`src/rtl/mux_pkg.sv`:
```
// Shared constants and helpers for the N:1 round-robin channel multiplexer.
package mux_pkg;

  localparam logic MODE_MANUAL = 1'b0;
  localparam logic MODE_RR     = 1'b1;

  localparam int DEFAULT_N = 4;
  localparam int DEFAULT_W = 8;

  // Ceiling log2, never below 1 so a 1-bit index survives degenerate sizes.
  function automatic int clog2(input int value);
    int result;
    result = 0;
    while ((1 << result) < value) result++;
    if (result < 1) result = 1;
    return result;
  endfunction

endpackage

```
`src/rtl/rr_arbiter.sv`:
```
// Combinational round-robin arbiter: lowest requester at or above ptr, else lowest overall.
module rr_arbiter
  import mux_pkg::*;
#(
  parameter int N  = DEFAULT_N,
  parameter int SW = clog2(DEFAULT_N)
) (
  input  logic [N-1:0]  req,
  input  logic [SW-1:0] ptr,
  output logic [N-1:0]  grant,
  output logic [SW-1:0] grant_idx,
  output logic          any
);

  logic [N-1:0] upper_mask;
  logic [N-1:0] upper_req;

  for (genvar gi = 0; gi < N; gi++) begin : g_mask
    assign upper_mask[gi] = (SW'(gi) >= ptr);
  end

  assign upper_req = req & upper_mask;
  assign any       = |req;

  // Isolating the lowest set bit (x & -x) gives the wrap-around search without a loop.
  assign grant = (|upper_req) ? (upper_req & (~upper_req + N'(1)))
                              : (req & (~req + N'(1)));

  for (genvar gb = 0; gb < SW; gb++) begin : g_idx
    logic [N-1:0] col;
    for (genvar gi = 0; gi < N; gi++) begin : g_col
      assign col[gi] = 1'(gi >> gb);
    end
    assign grant_idx[gb] = |(grant & col);
  end

endmodule

```
`src/rtl/mux_rr_n1.sv`:
```
// N:1 channel multiplexer with registered output, valid/ready on every port,
// and manual or round-robin channel selection.
module mux_rr_n1
  import mux_pkg::*;
#(
  parameter  int N  = DEFAULT_N,
  parameter  int W  = DEFAULT_W,
  localparam int SW = clog2(N)
) (
  input  logic            clk,
  input  logic            rst_n,
  input  logic [N*W-1:0]  in_data,
  input  logic [N-1:0]    in_valid,
  output logic [N-1:0]    in_ready,
  input  logic            mode,
  input  logic [SW-1:0]   sel,
  output logic [W-1:0]    out_data,
  output logic            out_valid,
  input  logic            out_ready,
  output logic [SW-1:0]   out_ch
);

  logic [W-1:0]  chan [N];
  logic [N-1:0]  arb_grant;
  logic [N-1:0]  man_onehot;
  logic [SW-1:0] arb_idx;
  logic [SW-1:0] g;
  logic [SW-1:0] ptr_reg;
  logic [SW-1:0] ptr_next;
  logic          arb_any;
  logic          rr_mode;
  logic          g_ok;
  logic          load_en;
  logic          accept;

  for (genvar gi = 0; gi < N; gi++) begin : g_chan
    assign chan[gi]       = in_data[gi*W +: W];
    assign man_onehot[gi] = (sel == SW'(gi));
  end

  rr_arbiter #(.N(N), .SW(SW)) u_arb (
    .req       (in_valid),
    .ptr       (ptr_reg),
    .grant     (arb_grant),
    .grant_idx (arb_idx),
    .any       (arb_any)
  );

  assign rr_mode = (mode == MODE_RR);
  assign load_en = !out_valid || out_ready;
  assign g       = rr_mode ? arb_idx : sel;
  // An out-of-range manual sel (non-power-of-2 N) grants nothing.
  assign g_ok    = rr_mode ? arb_any : (int'(sel) < N);

  assign in_ready = (rst_n && load_en && g_ok) ? (rr_mode ? arb_grant : man_onehot) : '0;
  assign accept   = |(in_ready & in_valid);
  assign ptr_next = (int'(g) == N - 1) ? '0 : g + SW'(1);

  always_ff @(posedge clk or negedge rst_n) begin
    if (!rst_n) begin
      out_valid <= 1'b0;
      out_data  <= '0;
      out_ch    <= '0;
      ptr_reg   <= '0;
    end else if (accept) begin
      out_data  <= chan[g];
      out_ch    <= g;
      out_valid <= 1'b1;
      if (rr_mode) ptr_reg <= ptr_next;
    end else if (out_ready) begin
      out_valid <= 1'b0;
    end
  end

endmodule

```
`config.mk`:
```
export PLATFORM = asap7
export DESIGN_NAME = mux_rr_n1
export DESIGN_NICKNAME = d
export VERILOG_FILES = /design/src/rtl/mux_pkg.sv /design/src/rtl/rr_arbiter.sv /design/src/rtl/mux_rr_n1.sv
export SDC_FILE = /design/constraint.sdc
export NUM_CORES = 1
export LEC_CHECK = 0
export ABC_AREA = 1
export BUFFER_PORTS_ARGS = -buffer_cell BUFx2_ASAP7_75t_R
export CELL_PAD_IN_SITES_DETAIL_PLACEMENT = 0
export CELL_PAD_IN_SITES_GLOBAL_PLACEMENT = 1
export CORE_AREA = 1 1 8.7 8.9
export CORNER = WC
export CTS_BUF_LIST = BUFx8_ASAP7_75t_R
export DETAILED_ROUTE_END_ITERATION = 8
export DIE_AREA = 0 0 9.7 9.9
export PLACE_DENSITY_LB_ADDON = 0.1
export SLEW_MARGIN = 20
export SYNTH_ARGS = -nofsm -noshare
export SYNTH_HDL_FRONTEND = slang
export SYNTH_HIERARCHICAL = 1
export SYNTH_MINIMUM_KEEP_SIZE = 0
export SYNTH_SLANG_ARGS = --single-unit
```
`constraint.sdc`:
```
# times in ps, capacitances in fF
create_clock -name clk -period 730 [get_ports clk]
set_clock_uncertainty 20 [all_clocks]
set_input_delay 0 -clock clk [delete_from_list [all_inputs] [get_ports clk]]
set_output_delay 0 -clock clk [all_outputs]
set_load 0.5 [all_outputs]
```
==> results of run 1 <==
==> cell families after synthesis <==
kind of cell	Yosys count	synth area share, %
compound gates	59	28.3
xor+xnor	1	0.771
buf+inv	44	11.9
flops	13	21.7
other cells	1	0.193
simple gates	74	37.1
==> worst min path at each step <==
stage / to / cells after the start / slack [ps]
4_1_cts: out_data[6] / 5 / 2
3_3_place_gp: out_valid / 1 / -3
2_1_floorplan: out_ch[0] / 0 / -48
5_1_grt: out_data[0] / 5 / 6
6_report: out_data[6] / 5 / 1
3_5_place_dp: out_valid / 1 / -3
==> cell type report <==
cell class	count	area [um2]	area share, %
well taps	56	1.63	5.36
inverters	38	1.81	5.94
flip-flops and latches	13	4.93	16.2
tie cells	13	0.569	1.87
clock buffers	3	0.525	1.72
clock inverters	1	0.0437	0.144
multi-input cells	134	15.0	49.4
repair buffers	80	5.90	19.4
==> worst max-delay path: stages, from the launching register on <==
cell and delay [ps]:
DFFASRHQNx1 84, INVx1 54, NAND2x1 36, AND2x4 41
AOI21x1 26, NOR2x1 22, AND2x4 31, AOI21x1 28
INVx2 16, NAND2x1 22, OAI21x1 30, NOR2x2 73
BUFx6f 66, NAND2x2 18, OAI21x1 12
==> routing by layer <==
metal,wire (um),GRT usage [%]
M2,196,14.4
M3,191,10.7
M4,35,2.40
M5,46,4.00
M6,0,0
M7,0,0
==> placed cells by master (no fill, tap or decap), drive strengths merged <==
cell	n
BUF	83
OR4	1
NOR3	3
NAND3	4
NAND2	32
TIEHI	13
OA21	8
AOI21	10
OA22	2
XOR2	1
OAI21	23
AO21	15
NOR2	27
DFFASRHQN	13
INV	39
AND2	7
OAI22	1
==> power groups by stage <==
stage	Sequential (W)	Combinational, W	Clock [W]
after detailed placement	0.0000297	0.0000792	0
after CTS	0.0000294	0.0000838	0.0000169
after global placement	0.0000296	0.0000791	0
after global routing	0.0000297	0.0000881	0.0000174
after floorplan	0.0000294	0.0000647	0
final	0.0000293	0.0000828	0.0000167
==> metrics by stage <==
| step | cells | setup slack [ps] |
|---|---|---|
| 2_1_floorplan | 204 | 205 |
| 3_3_place_gp | 311 | 122 |
| 3_5_place_dp | 311 | 113 |
| 4_1_cts | 338 | 113 |
| 5_1_grt | 338 | 89.3 |
| 6_report | 338 | 114 |
==> what timing repair did <==
action | 4_1_cts | 5_1_grt
hold endpoints to repair | 22 | 0
gates resized for setup | 0 | 0
hold buffers | 23 | 0
setup buffers | 0 | 0
==> impl_metrics.ini, run 1 <==
[worst_setup_path]
cp-end-kind = flip-flop
worst-path-max-fanout = 12
cp-endpoint = out_data[7]
cp-start-kind = flip-flop
crit_start = ptr_reg[1]
reg2reg_slack_ps = 114
crit_type = reg -> reg
r2r-end = out_data[7]
worstPathRequired_ps = 739
crit_arrival_ps = 626
r2r_start = ptr_reg[1]
r2r.worst_path.cells = 14

[cells_and_area]
fill_cells = 364
antenna_cells = 0
area_delta_synth_final_pct = 34.1
largest_register_ffs = 8
fin_area_um2 = 30.4
nNetsFinal = 325
final_layout_size_suffix_gt1_share_pct = 45.4
fin_util_pct = 52.5

[sta]
fin_crit_sh_pct = 84.4
tightestPinTransition_ps = 205
rsz0062_at_grt = false
tns_ps = 0
relSlewSlack_pct = 36.0
fin_crit_ps = 616
finalHoldViolations = 0
setup_viol = 0
fmaxAchievable_ghz = 1.62
drv_slew = 0
whs_ps = 1.42

[clock_network]
cts.sink_count = 13
cts_buffers = 3
clk_pin_slew_ps = 19
cts-root-buf = BUFx8
cts_buffer_depth = 2
insertion_delay_ps = 61
cts.htree.levels = 1
cts_tree = done

[placement]
io_buffers = 56
postPlaceCellArea_um2 = 28.2
place.gp.congestion = 0.526
place_hpwl_um = 391

[logic_synthesis]
synth_commonest_cells = INVx1, OAI21x1, NAND2x1, NOR2x1, AO21x1
netlist.area_leader.share_pct = 21.7
syn_inst = 192
syn_area_um2 = 22.7
ys_warn_count = 33
seq_area_frac_synth_pct = 21.7
synth.ff_latch_count = 13
synthTopCellsByArea = DFFASRHQNx1, OAI21x1, NAND2x1
synth_flop_cell = DFFASRHQNx1
async_flop_share_pct = 100
synth.distinct_cells = 28
yosysMostFrequentCell = INVx1
avgSynthCellArea_um2 = 0.118
synth.largest_area_cell = DFFASRHQNx1

[power]
irDropWorstVdd_mv = 0.907
power_w = 0.000129
p_leak_nw = 302
power.switching_w = 0.0000530
seqPwrFrac_pct = 22.8
switching_share_pct = 41.1
internal_power_w = 0.0000756
p_per_area_nw_per_um2 = 4230
clkPwrFrac_pct = 13.0
p_comb_share_pct = 64.3

[global_route]
grt_pass1_wl_um = 802
grt_max_degree = 28
grt_use_total_pct = 6.36
overflow = 0
grt_pass1_vias = 1880

[floorplanning]
rows = 28
die-area_um2 = 96.0
die_y_um = 9.90
ioPinCount = 57
initial_utilization_pct = 39.2
fp.dieW_um = 9.70
core_area_um2 = 58.0

[run_status]
status = complete, no violations

[detailed_routing]
via_count = 1843
drt_pass1_iterations = 2
first_iter_violations = 23
vias_per_cell = 5.45
ant_nets = 0
wl_per_cell_um = 1.39
drc = 0
drt_wl_total_um = 469

[hold_path]
hp-start = in_data[6]
hold_path.class = in -> reg

[job]
cap_violations = 0
No activity file was read; power rests on OpenSTA's default activity.
==> run 2: changes to the inputs <==
clock period = 570 ps   (was 730 ps; I/O delays follow)
==> run 2 against run 1 <==
Against the previous run:
- via count up 0.49%
- routed wire length decreased by 1.9%
- utilization up 1.0 points
- highest routed layer unchanged
- clock-buffer cell count did not move
- largest power group unchanged
- hold slack better by 2.4 ps
- power increased by 30%
- critical endpoint is now out_data[1]
- clock power rose by 28%
- die area unchanged
- design area rose by 2.0%
- non-clock buffer count is 6 higher
- combinational power rose by 32%
==> impl_metrics.ini, run 2 (synthesis results as in run 1) <==
[cells_and_area]
area_delta_synth_final_pct = 36.7
nNetsFinal = 331
final_layout_size_suffix_gt1_share_pct = 46.9
antenna_cells = 0
layout_common_cells = BUFx2, INVx1, OAI21x1
largest_register_ffs = 8
layout_commonest_cell = BUFx2
fin_area_um2 = 31.0

[sta]
tns_ps = 0
setup_viol = 0
whs_ps = 3.85
finalHoldViolations = 0
fmaxAchievable_ghz = 1.85
drv_slew = 0
fin_crit_ps = 542
tightestPinTransition_ps = 107
rsz0062_at_grt = false
fin_crit_sh_pct = 95.1
relSlewSlack_pct = 66.5

[hold_path]
hold_path.class = in -> reg

[worst_setup_path]
crit_slowest_cell = DFFASRHQNx1
crit_arrival_ps = 551
path_cells = INVx1, NOR2x2, NAND2x2, INVx2, OAI22x1, AND2x4, NOR2x2, BUFx2, AO21x1, OA21x2, BUFx2, OAI21x1
crit_type = reg -> reg
critPathMaxStageDelay_ps = 84
cp-end-kind = flip-flop
cp-start-kind = flip-flop
worstPathRequired_ps = 579
worst-path-max-fanout = 11

[clock_network]
postCtsSetupRepairBufs = 0
insertion_delay_ps = 61
cts_tree = done
clk_pin_slew_ps = 18
cts-root-buf = BUFx8
cts.htree.levels = 1
cts_buffer_depth = 2
cts_buffers = 3
cts.sink_count = 13

[detailed_routing]
m2_length_um = 190
vias_per_cell = 5.38
via_count = 1852
drt_pass1_iterations = 2
drc = 0
drt_wl_total_um = 460
wl_m4_um = 32
first_iter_violations = 26
wl_m3_um = 194
ant_nets = 0
wl_per_cell_um = 1.34

[global_route]
grt_use_total_pct = 6.30
grt_max_degree = 14
grt_pass1_wl_um = 805
grt_pass1_vias = 1861
overflow = 0

[power]
clkPwrFrac_pct = 12.7
p_comb_share_pct = 64.9
p_per_area_nw_per_um2 = 5410
p_leak_nw = 313
seqPwrFrac_pct = 22.4
switching_share_pct = 40.9
power.switching_w = 0.0000686
power_w = 0.000168
internal_power_w = 0.0000990
irDropWorstVdd_mv = 1.06

[placement]
place.gp.congestion = 0.502
place_hpwl_um = 396
postPlaceCellArea_um2 = 28.8
io_buffers = 56

[floorplanning]
initial_utilization_pct = 39.2
ioPinCount = 57
die-area_um2 = 96.0
core_area_um2 = 58.0
die_y_um = 9.90
fp.dieW_um = 9.70
rows = 28

[job]
cap_violations = 0

[run_status]
status = complete, no violations
## run 2: worst max-delay path, delay by kind of cell, from the launching register on
| family | cells | cell delay [ps] |
|---|---|---|
| simple gates | 4 | 135 |
| buf+inv | 4 | 154 |
| compound gates | 4 | 113 |
| flops | 1 | 84 |
## run 2: area by class of cell
cell class / instances / area [um2]
multi-input cells: 134 / 15.0
well taps: 56 / 1.63
clock buffers: 3 / 0.525
tie cells: 13 / 0.569
inverters: 38 / 1.82
flip-flops and latches: 13 / 4.93
fillers: 357 / 26.9
repair buffers: 86 / 6.49
clock inverters: 1 / 0.0437
## run 2: power groups by stage
stage / logic (W) / registers (W) / clock network (W)
2_1_floorplan: 0.0000828 / 0.0000377 / 0
3_3_place_gp: 0.000104 / 0.0000379 / 0
3_5_place_dp: 0.000104 / 0.0000379 / 0
4_1_cts: 0.000110 / 0.0000375 / 0.0000214
5_1_grt: 0.000116 / 0.0000381 / 0.0000221
6_report: 0.000109 / 0.0000376 / 0.0000213
## run 2: metal layers
| metal | part of all wire (%) | vias up | global-route usage [%] |
|---|---|---|---|
| M2 | 41 | 949 | 14.3 |
| M4 | 7.0 | 39 | 2.11 |
| M7 | 0 | - | 0 |
| M6 | 0 | 0 | 0 |
| M1 | - | 778 | - |
| M5 | 9.3 | 0 | 3.69 |
| M3 | 42 | 86 | 11.0 |
## run 2: final timing paths
| path | from | endpoint | slack (ps) | cells after the start |
|---|---|---|---|---|
| hold reg to reg | out_data[4] | out_data[4] | 85 | 3 |
| min in group asynchronous | rst_n | out_valid | 20 | 5 |
| max in group asynchronous | rst_n | out_data[2] | 480 | 5 |
| hold / removal | in_data[6] | out_data[6] | 4 | 5 |
| setup reg to reg | ptr_reg[0] | out_data[1] | 28 | 12 |
| setup / recovery | ptr_reg[0] | out_data[1] | 28 | 12 |
## run 2: repair_timing
item                                    4_1_cts  5_1_grt
gates resized for setup                       0        1
hold buffers                                 23        0
endpoints found under the hold margin        22        0
endpoints found under the setup margin        0        8
## run 2: per-stage QoR
step	setup WS, ps	std cells	util [%]
after floorplan	44.7	204	-
after global placement	23.5	317	49.6
after detailed placement	13.9	317	49.6
after CTS	8.28	344	53.5
after global routing	6.77	344	53.5
final	28.0	344	53.5
